===== config.mk =====
export PLATFORM = ihp-sg13g2
export DESIGN_NAME = lights_sequencer
export DESIGN_NICKNAME = d
export VERILOG_FILES = /design/src/rtl/lights_sequencer.sv
export SDC_FILE = /design/constraint.sdc
export NUM_CORES = 1
export LEC_CHECK = 0
export ABC_AREA = 1
export ABC_CLOCK_PERIOD_IN_PS = 3910
export BUFFER_PORTS_ARGS = -buffer_cell sg13g2_buf_2
export CORE_MARGIN = 25
export CORE_UTILIZATION = 62
export CTS_BUF_LIST = sg13g2_buf_8 sg13g2_buf_16
export DETAILED_ROUTE_END_ITERATION = 7
export GPL_TIMING_DRIVEN = 0
export HOLD_SLACK_MARGIN = 0.1
export PLACE_DENSITY = 0.92
export RECOVER_POWER = 25
export SLEW_MARGIN = 10
export SYNTH_ARGS = -nofsm -noshare
export SYNTH_HDL_FRONTEND = slang
export SYNTH_SLANG_ARGS = --single-unit

===== constraint.sdc =====
create_clock -name clk -period 3.91 [get_ports clk]
set_input_delay 0.1955 -clock clk [delete_from_list [all_inputs] [get_ports clk]]
set_output_delay 0.1955 -clock clk [all_outputs]
set_load 0.01 [all_outputs]

===== src/rtl/lights_sequencer.sv =====
// lights_sequencer
//   Running-lights pattern generator for the board LED bank. A free-running
//   divider supplies step ticks at one of four speeds. Each tick moves the
//   LED pattern one step in the selected mode: rotate right, rotate left,
//   ping-pong or fill.
//
// Ports
//   clk     system clock
//   arst_n  asynchronous reset, active-low
//   mode    00 rotate right, 01 rotate left, 10 ping-pong, 11 fill
//   speed   divider tap select, 0 = slowest, 3 = fastest
//   pause   1 holds the pattern; the divider keeps counting
//   dout    LED pattern, WIDTH bits
//   step    one-cycle strobe, high in the cycle dout shows a new value
//
// Build option
//   LIGHTS_SEQ_FILL_EN  when defined, mode 11 is the fill pattern. When it
//                       is undefined, mode 11 behaves exactly like rotate
//                       right (seed 1).
//
// Parameters
//   WIDTH  pattern width, 2..32
//   DIV_W  divider width, 4..32; the slowest tap is bit DIV_W-1

module lights_sequencer #(
  parameter int WIDTH = 8,
  parameter int DIV_W = 27
) (
  input  logic             clk,
  input  logic             arst_n,
  input  logic [1:0]       mode,
  input  logic [1:0]       speed,
  input  logic             pause,
  output logic [WIDTH-1:0] dout,
  output logic             step
);

  localparam int IDX_W = $clog2(DIV_W);

  typedef enum logic {
    DIR_UP   = 1'b0,
    DIR_DOWN = 1'b1
  } dir_e;

  logic [DIV_W-1:0] div_q;
  logic             tap_d_q;
  logic [1:0]       speed_q;
  logic [1:0]       mode_q, mode_d;
  dir_e             dir_q, dir_d;
  logic [WIDTH-1:0] dout_q, dout_d;
  logic             step_q;

  logic [IDX_W-1:0] tapIdx;
  logic             tapBit;
  logic             tick;
  logic             adv;
  logic [WIDTH-1:0] seed;
  logic [WIDTH-1:0] shiftLeft;
  logic [WIDTH-1:0] shiftRight;

  // Tap moves one bit towards the LSB per speed step, so speed 3 is fastest.
  assign tapIdx = IDX_W'(DIV_W - 1) - IDX_W'(speed);
  assign tapBit = div_q[tapIdx];

  // A tick is a rising edge on the selected tap. The cycle in which speed
  // changes is masked, because tap_d_q still holds the old tap's value and
  // would otherwise fake an edge.
  assign tick = tapBit & ~tap_d_q & (speed == speed_q);
  assign adv  = tick & ~pause;

  assign shiftLeft  = {dout_q[WIDTH-2:0], 1'b0};
  assign shiftRight = {1'b0, dout_q[WIDTH-1:1]};

`ifdef LIGHTS_SEQ_FILL_EN
  assign seed = (mode == 2'b11) ? '0 : WIDTH'(1);
`else
  assign seed = WIDTH'(1);
`endif

  // Divider, tap edge detector, speed sample and pattern state registers.
  always_ff @(posedge clk or negedge arst_n) begin
    if (!arst_n) begin
      div_q   <= '0;
      tap_d_q <= 1'b0;
      speed_q <= 2'b00;
      mode_q  <= 2'b00;
      dir_q   <= DIR_UP;
      dout_q  <= WIDTH'(1);
      step_q  <= 1'b0;
    end else begin
      div_q   <= div_q + 1'b1;
      tap_d_q <= tapBit;
      speed_q <= speed;
      mode_q  <= mode_d;
      dir_q   <= dir_d;
      dout_q  <= dout_d;
      step_q  <= adv;
    end
  end

  // Next pattern. A mode change is only picked up on an advance, and that
  // advance loads the new mode's seed instead of moving the pattern.
  always_comb begin
    dout_d = dout_q;
    dir_d  = dir_q;
    mode_d = mode_q;
    if (adv) begin
      mode_d = mode;
      if (mode != mode_q) begin
        dout_d = seed;
        dir_d  = DIR_UP;
      end else begin
        unique case (mode_q)
          2'b01: dout_d = {dout_q[WIDTH-2:0], dout_q[WIDTH-1]};
          2'b10: begin
            // No dwell at the ends: direction flips on the step that lands
            // on the end bit.
            if (dir_q == DIR_UP) begin
              dout_d = shiftLeft;
              if (shiftLeft[WIDTH-1]) dir_d = DIR_DOWN;
            end else begin
              dout_d = shiftRight;
              if (shiftRight[0]) dir_d = DIR_UP;
            end
          end
`ifdef LIGHTS_SEQ_FILL_EN
          2'b11: begin
            if (&dout_q) dout_d = '0;
            else         dout_d = {dout_q[WIDTH-2:0], 1'b1};
          end
`endif
          default: dout_d = {dout_q[0], dout_q[WIDTH-1:1]};
        endcase
      end
    end
  end

  assign dout = dout_q;
  assign step = step_q;

endmodule


Yosys cells after proc, flatten, opt, wreduce, memory -nomap -nowiden
Index checks and enable logic that the tools add are counted.

Add/subtract/negate cells: 2. Order comparisons: 1. Equal/unequal tests: 4. Muxes and demuxes: 10. Bitwise operators: 5. Reduce and logical (&&, ||, !) cells: 2.

Operator list (count): $add 27x1->27 const B (1); $mux 8 (2); $pmux 8 s2 (1); $lt 5x6->1 const B (1); $mux 1 (6); $bmux 1 s5 (1); $sub 4x3->5 const A (1); $and 1x1->1 (3); $eq 2x1->1 const B (1); $eq 2x2->1 (1); $eq 2x2->1 const B (1); $ne 2x2->1 (1); $not 1->1 (2); $reduce_and 2->1 (1); $reduce_bool 2->1 (1).

Register bits after elaboration: 42. Bits of input ports: 7. Output and inout bits: 9. Word-level logic and storage cells: 31.

Logic depth before layout (Yosys ltp)
Gate-level depths: netlist of run 1.

Depth in word-level cells: 7. Depth in mapped cells: 11. Mapped depth without buffers: 11.

Worst setup path before layout of run 1
OpenSTA, ideal clock, no wires.

Path kind: register to register. From: register div_q[0]. To: register div_q[24]. Library setup time: 0.119 ns. Arrival: 1.761 ns. Data required time: 3.791 ns. Slack: 2.030 ns. Stages on the path, launching flop included: 11. Buffers on the path: 0. Period minus slack after synthesis: 1.880 ns. Path through: dfrbpq_1 nand2_2 nor3_2 nand4_1 nor3_2 nand4_1 nor3_2 nand4_1 nor3_2 nand3_1 nand2_1.

Cells in the longest elaborated chain, start to end: 1.

RTL lines: from (decl) (RTL line 45) `logic [DIV_W-1:0] div_q;`; from (signal assigned) (RTL line 91) `div_q <= div_q + 1'b1;`; $add 27x1->27 (RTL line 91).

Every way passes these cells. A chain may end at the register's enable or synchronous reset.

Worst setup path after layout of run 1
From: register div_q[0]. To: register div_q[25].

Same word-level chain as after synthesis.

==> results of run 1 <==
[final timing paths]
path	start	endpoint	slack (ps)	cells after the start
max in group asynchronous	arst_n	dout[0]$_DFFE_PN1P_	3080	4
min	speed[0]	speed_q[0]$_DFF_PN0_	160	1
min in group asynchronous	arst_n	speed_q[0]$_DFF_PN0_	330	2
max	div_q[0]$_DFF_PN0_	div_q[25]$_DFF_PN0_	1600	10
max reg2reg	div_q[0]$_DFF_PN0_	div_q[25]$_DFF_PN0_	1600	10
min reg2reg	div_q[1]$_DFF_PN0_	div_q[1]$_DFF_PN0_	270	1
[metrics by stage]
stage	area (sq um)	utilization (%)	hold slack, ps
floorplan	3370	-	228
global placement	3510	66.9	268
detailed placement	3570	68.2	272
CTS	3820	72.9	132
global route	3800	72.6	157
finish	3800	72.6	159
[cell type report]
cell class              instances  area, sq um
fillers                       229         1440
clock buffers                   9          212
plain buffers                   1         7.26
repair buffers                 24          192
flip-flops and latches         42         2060
inverters                      24          132
multi-input cells             121         1170
clock inverters                 6         32.7
[cell families (layout without fill, tap and decap cells)]
| kind of cell | count (synthesis) | count (layout) | synth area share, % |
|---|---|---|---|
| AND/OR/NAND/NOR | 73 | 73 | 18.9 |
| flip-flops | 42 | 42 | 61.0 |
| AO/OA/AOI/OAI | 31 | 31 | 8.56 |
| buffers and inverters | 25 | 64 | 4.14 |
| XOR/XNOR | 17 | 17 | 7.32 |
[power by group]
part	internal, W	total (W)	switching, W
registers	0.000622	0.000638	0.0000159
clock network	0.000174	0.000283	0.000109
logic	0.0000394	0.000104	0.0000641
total	0.000835	0.00102	0.000189
[placed cells by master (no fill, tap or decap), drive strengths merged]
cell    synthesis  layout
nand2          24      24
xor2            8       8
nor4            1       1
xnor2           9       9
a21o            1       1
and2            1       1
dfrbpq         42      42
nor3            5       5
and3            1       1
nand3          14      14
buf             1      34
nor2b           5       5
a21oi          12      12
nor2           19      19
inv            24      30
nand4           3       3
a22oi           2       2
o21ai          16      16
[metal layers]
| metal | up-vias | wire (um) |
|---|---|---|
| Metal1 | 723 | - |
| Metal2 | 558 | 2650 |
| Metal3 | 36 | 1890 |
| Metal4 | 0 | 149 |
| Metal5 | - | 0 |
[critical path, cell delays in order, from the launching register on]
cell and delay [ps]:
dfrbpq_1 200, nand2_1 120, nor3_2 170, nand4_1 270, nor3_2 210, nand4_1 230
nor3_2 190, nand4_1 370, nor3_2 230, nand3_1 130, nand2_1 60
[registers in the layout (all words and copies together), names as in the netlist]
name,cells
dir_q,1
dout,8
step,1
div_q,27
speed_q,2
mode_q,2
tap_d_q,1
==> out/metrics.csv, run 1 <==
metric,value,unit
outcome,finished clean,
overflow,0,
worstHoldPathType,input pin to register,
yosysWarnings,1,
peakVddDrop,1.29,mV
synth_fp_nets,195,
cts-resized-gates,0,
yosysTopAreaCellShare,61.0,%
die_area,15300,sq um
drv_fanout,0,
antenna_found_initial,0,
ys_types,21,
cts_root_buf,buf_8,
cp_data_arrival_time,2350,ps
power_density,269,nW/um^2
syn_area_per_cell,17.9,sq um
dr.pass1.iters,4,
dp_cells,212,
cp-end-kind,register,
clkTransAtPathRegs,30,ps
worst-slew-pin-transition,371,ps
dp_hpwl,3.54,mm
nets,230,
metal2_usage,12.4,%
wl_per_cell,20.6,um
taps,0,
setup_ws,1600,ps
synth-main-ff-cell,dfrbpq_1,
maxCapViolations,0,
grt_pass1_vias,1322,
diodes,0,
layout_min_cycle_time,2310,ps
htreeDepth,3,
rsz0062_at_grt,no,
die_w,124,um
num_vias,1317,
drc_errors,0,
finalSetupViolCount,0,
routed_wl,4.69,mm
power.leakage,112,nW
clk_latency,170,ps
initial_core_util,64.3,%
synth_most_common_cell,dfrbpq_1,
slew_headroom,85.2,%
finalWeightedCongestion,0.466,
grt-busiest-layer,Metal2,
worstPathRequired,3960,ps
crit_fanout,5,
skew,2.62,ps
portBuffers,15,
syn_area,3370,sq um
finalHoldViolations,0,
rows,19,
cts_setup_buffers,0,
use_metal4,0,%
grt_use_metal3,6.59,%
grt_pass1_wl,7.90,mm
syn_inst,188,
slew_viol_final,0,
synth_largest_area_cell,dfrbpq_1,
ctsHoldBuffers,0,
design.core.area,5240,sq um
crit_type,register to register,
ctsLongestPathBuffers,2,
max_freq,434,MHz
area_delta_synth_final,12.9,%
grt_max_degree,9,
cts_sinks,42,
finalSetupTns,0,ps
numCtsBuffers,9,
cts_tree,done,
power,0.00102,W
synth_area_leaders,"dfrbpq_1, nand2_1, o21ai_1",
drt_iter0_markers,74,
fp.dieH,124,um
ioPinCount,16,
grtUsageTotal,4.57,%
yosysSeqAreaShare,61.0,%
drt-vias-per-instance,5.80,
detail-route-antenna-nets,0,
synth_seq_cells,42,
instances_no_fill,227,
cp-start-kind,register,
period_share,59.0,%
drive_above_1_share,11.5,%
place_ws,1640,ps
synth_common_cells,"dfrbpq_1, inv_1, nand2_1",
Power figures use the tool's default switching activity.
==> run 2, diff against run 1 <==
ABC_AREA = 0   (was 1)
ABC_CLOCK_PERIOD_IN_PS = 2300   (was 3910)
CORE_ASPECT_RATIO = 0.7   (was default)
CORE_UTILIZATION = 58   (was 62)
PLACE_DENSITY = 0.86   (was 0.92)
clock period = 2.3 ns   (was 3.91 ns; I/O delays follow)
==> run 2 against run 1 <==
Effect of this change:
- clock skew about the same
- sequential share of layout area decreased by 3.8 points
- worst setup slack worse by 890 ps
- area after synthesis rose by 7.1%
- hold slack worse by 2.9 ps
- first-iteration DRC count increased by 82%
- final area up 7.5%
- count of clock-buffer cells in the layout unchanged
- critical path type unchanged
- largest cell class unchanged
- largest power group unchanged
==> out/metrics.csv, run 2 <==
metric,value,unit
slew_viol_final,0,
power_density,365,nW/um^2
finalSetupTns,0,ps
reg2reg_setup_slack,710,ps
nFillCells,278,
clk_latency,170,ps
crit_fanout,8,
ff2ff_path_depth,6,
regMostFlops,div_q,
overflow,0,
yosysTopAreaCellShare,57.0,%
dp_hpwl,4.37,mm
skew,2.13,ps
finalHoldViolations,0,
power,0.00149,W
finalSetupViolCount,0,
cp_data_arrival_time,1630,ps
min_to,mode_q[0]$_DFFE_PN0P_,
syn_area,3610,sq um
stdcell_area,4090,sq um
die_w,144,um
rsz0062_at_grt,no,
grt_pass1_vias,1415,
yosysWarnings,1,
worstPathRequired,2350,ps
crit_type,register to register,
detail-route-antenna-nets,0,
maxCapViolations,0,
htreeDepth,3,
wl_per_cell,26.2,um
drt-vias-per-instance,6.32,
placed_area,3820,sq um
die_area,16700,sq um
layout_min_cycle_time,1590,ps
antenna_found_initial,0,
cts_tree,done,
layout_common_cells,"dfrbpq_1, inv_1, buf_1",
synth_common_cells,"dfrbpq_1, xor2_1, nand2_1",
ys_types,24,
worstHoldPathType,input pin to register,
grt_max_degree,9,
taps,0,
nets,226,
yosysSeqAreaShare,57.0,%
synth_most_common_cell,dfrbpq_1,
rr_startpoint,div_q[0]$_DFF_PN0_,
cts_root_buf,buf_8,
cts_setup_buffers,0,
period_share,69.1,%
max_freq,630,MHz
worstHoldPathCells,2,
fp.dieH,116,um
drt_iter0_markers,135,
portBuffers,15,
synth_largest_area_cell,dfrbpq_1,
synth_area_leaders,"dfrbpq_1, xor2_1, xnor2_1",
rows,17,
largest_reg_flops,27,
drc_errors,0,
numCtsBuffers,9,
routed_wl,5.85,mm
final_common_cell,dfrbpq_1,
slew_headroom,86.3,%
initial_core_util,60.0,%
ctsLongestPathBuffers,2,
synth-main-ff-cell,dfrbpq_1,
timing.hold.ws,156,ps
synth_fp_nets,188,
peakVddDrop,1.40,mV
power.leakage,145,nW
grtUsageTotal,4.98,%
synth_seq_cells,42,
cp-end-kind,register,
drive_above_1_share,12.1,%
area_delta_synth_final,13.3,%
clkTransAtPathRegs,30,ps
diodes,0,
grt_pass1_wl,9.38,mm
hp-start,mode[0],
syn_area_per_cell,19.9,sq um
syn_inst,181,
finalWeightedCongestion,0.461,
cp-start-kind,register,
design.core.area,6010,sq um
dr.pass1.iters,4,
outcome,finished clean,
worst-slew-pin-transition,345,ps
num_vias,1409,
ioPinCount,16,
drv_fanout,0,
reg2reg_to,div_q[25]$_DFF_PN0_,
cts_sinks,42,
==> run 2: cell count changes in the layout (fill, tap and decap cells not counted), moves of 5 or more <==
cell	before	now
a21oi_1	12	2
inv_1	29	19
mux2_1	0	8
nand2_1	24	15
nand2b_1	0	5
nor2_1	18	5
nor2b_1	5	0
nor3_2	5	0
nor4_2	0	5
xor2_1	8	17
==> run 2: per-stage QoR <==
stage	util (%)	setup slack, ps	std cells
6_report	68.0	712	223
3_5_place_dp	63.5	742	206
2_1_floorplan	-	1150	181
5_1_grt	68.0	597	223
3_3_place_gp	62.3	953	196
4_1_cts	68.1	715	223
==> run 2: kinds of logic after synthesis <==
logic type      Yosys count  share of synthesized area [%]
xor+xnor                 30                           12.1
flops                    42                           57.0
simple gates             65                           18.5
compound gates           16                           4.02
buf+inv                  19                           3.37
mux                       9                           5.08
==> run 2: what timing repair did <==
item | CTS | global route
gates resized for setup | 0 | 0
hold endpoints to repair | 2 | 0
hold buffers | 2 | 0
==> run 2: critical path, cell delays in order, from the launching register on <==
cell and delay (ps):
dfrbpq_1 230, and4_2 240, nand4_1 330, buf_4 170, buf_1 170, nor4_2 200
xor2_1 130
==> run 2: worst max path at each step <==
| stage | start | endpoint | slack [ps] | depth (start not counted) |
|---|---|---|---|---|
| floorplan | div_q[0]$_DFF_PN0_ | div_q[25]$_DFF_PN0_ | 1150 | 5 |
| global placement | div_q[0]$_DFF_PN0_ | div_q[26]$_DFF_PN0_ | 950 | 5 |
| detailed placement | div_q[0]$_DFF_PN0_ | div_q[25]$_DFF_PN0_ | 740 | 6 |
| CTS | div_q[0]$_DFF_PN0_ | div_q[25]$_DFF_PN0_ | 720 | 6 |
| global route | div_q[0]$_DFF_PN0_ | div_q[25]$_DFF_PN0_ | 600 | 6 |
| finish | div_q[0]$_DFF_PN0_ | div_q[25]$_DFF_PN0_ | 710 | 6 |
==> run 2: final cells by class <==
| type | count | area [sq um] | area share [%] |
|---|---|---|---|
| buffer | 6 | 50.8 | 1.24 |
| clock buffer | 9 | 212 | 5.19 |
| clock inverter | 6 | 32.7 | 0.799 |
| inverter | 13 | 70.8 | 1.73 |
| multi-input combinational | 120 | 1430 | 35.0 |
| sequential | 42 | 2060 | 50.3 |
| timing repair buffer | 27 | 234 | 5.72 |
==> run 2: per-layer routing <==
metal	GRT usage, %	wire length (um)	share of wire, %	vias to the layer above
Metal5	0	0	0	-
Metal4	0	156	2.7	0
Metal3	7.33	2370	41	34
Metal2	13.3	3320	57	642
Metal1	-	-	-	733
==> run 2: report_power, final <==
part / switching, W / total [W] / internal (W)
Clock: 0.000193 / 0.000489 / 0.000295
Sequential: 0.000000396 / 0.000980 / 0.000979
Combinational: 0.0000155 / 0.0000254 / 0.00000986
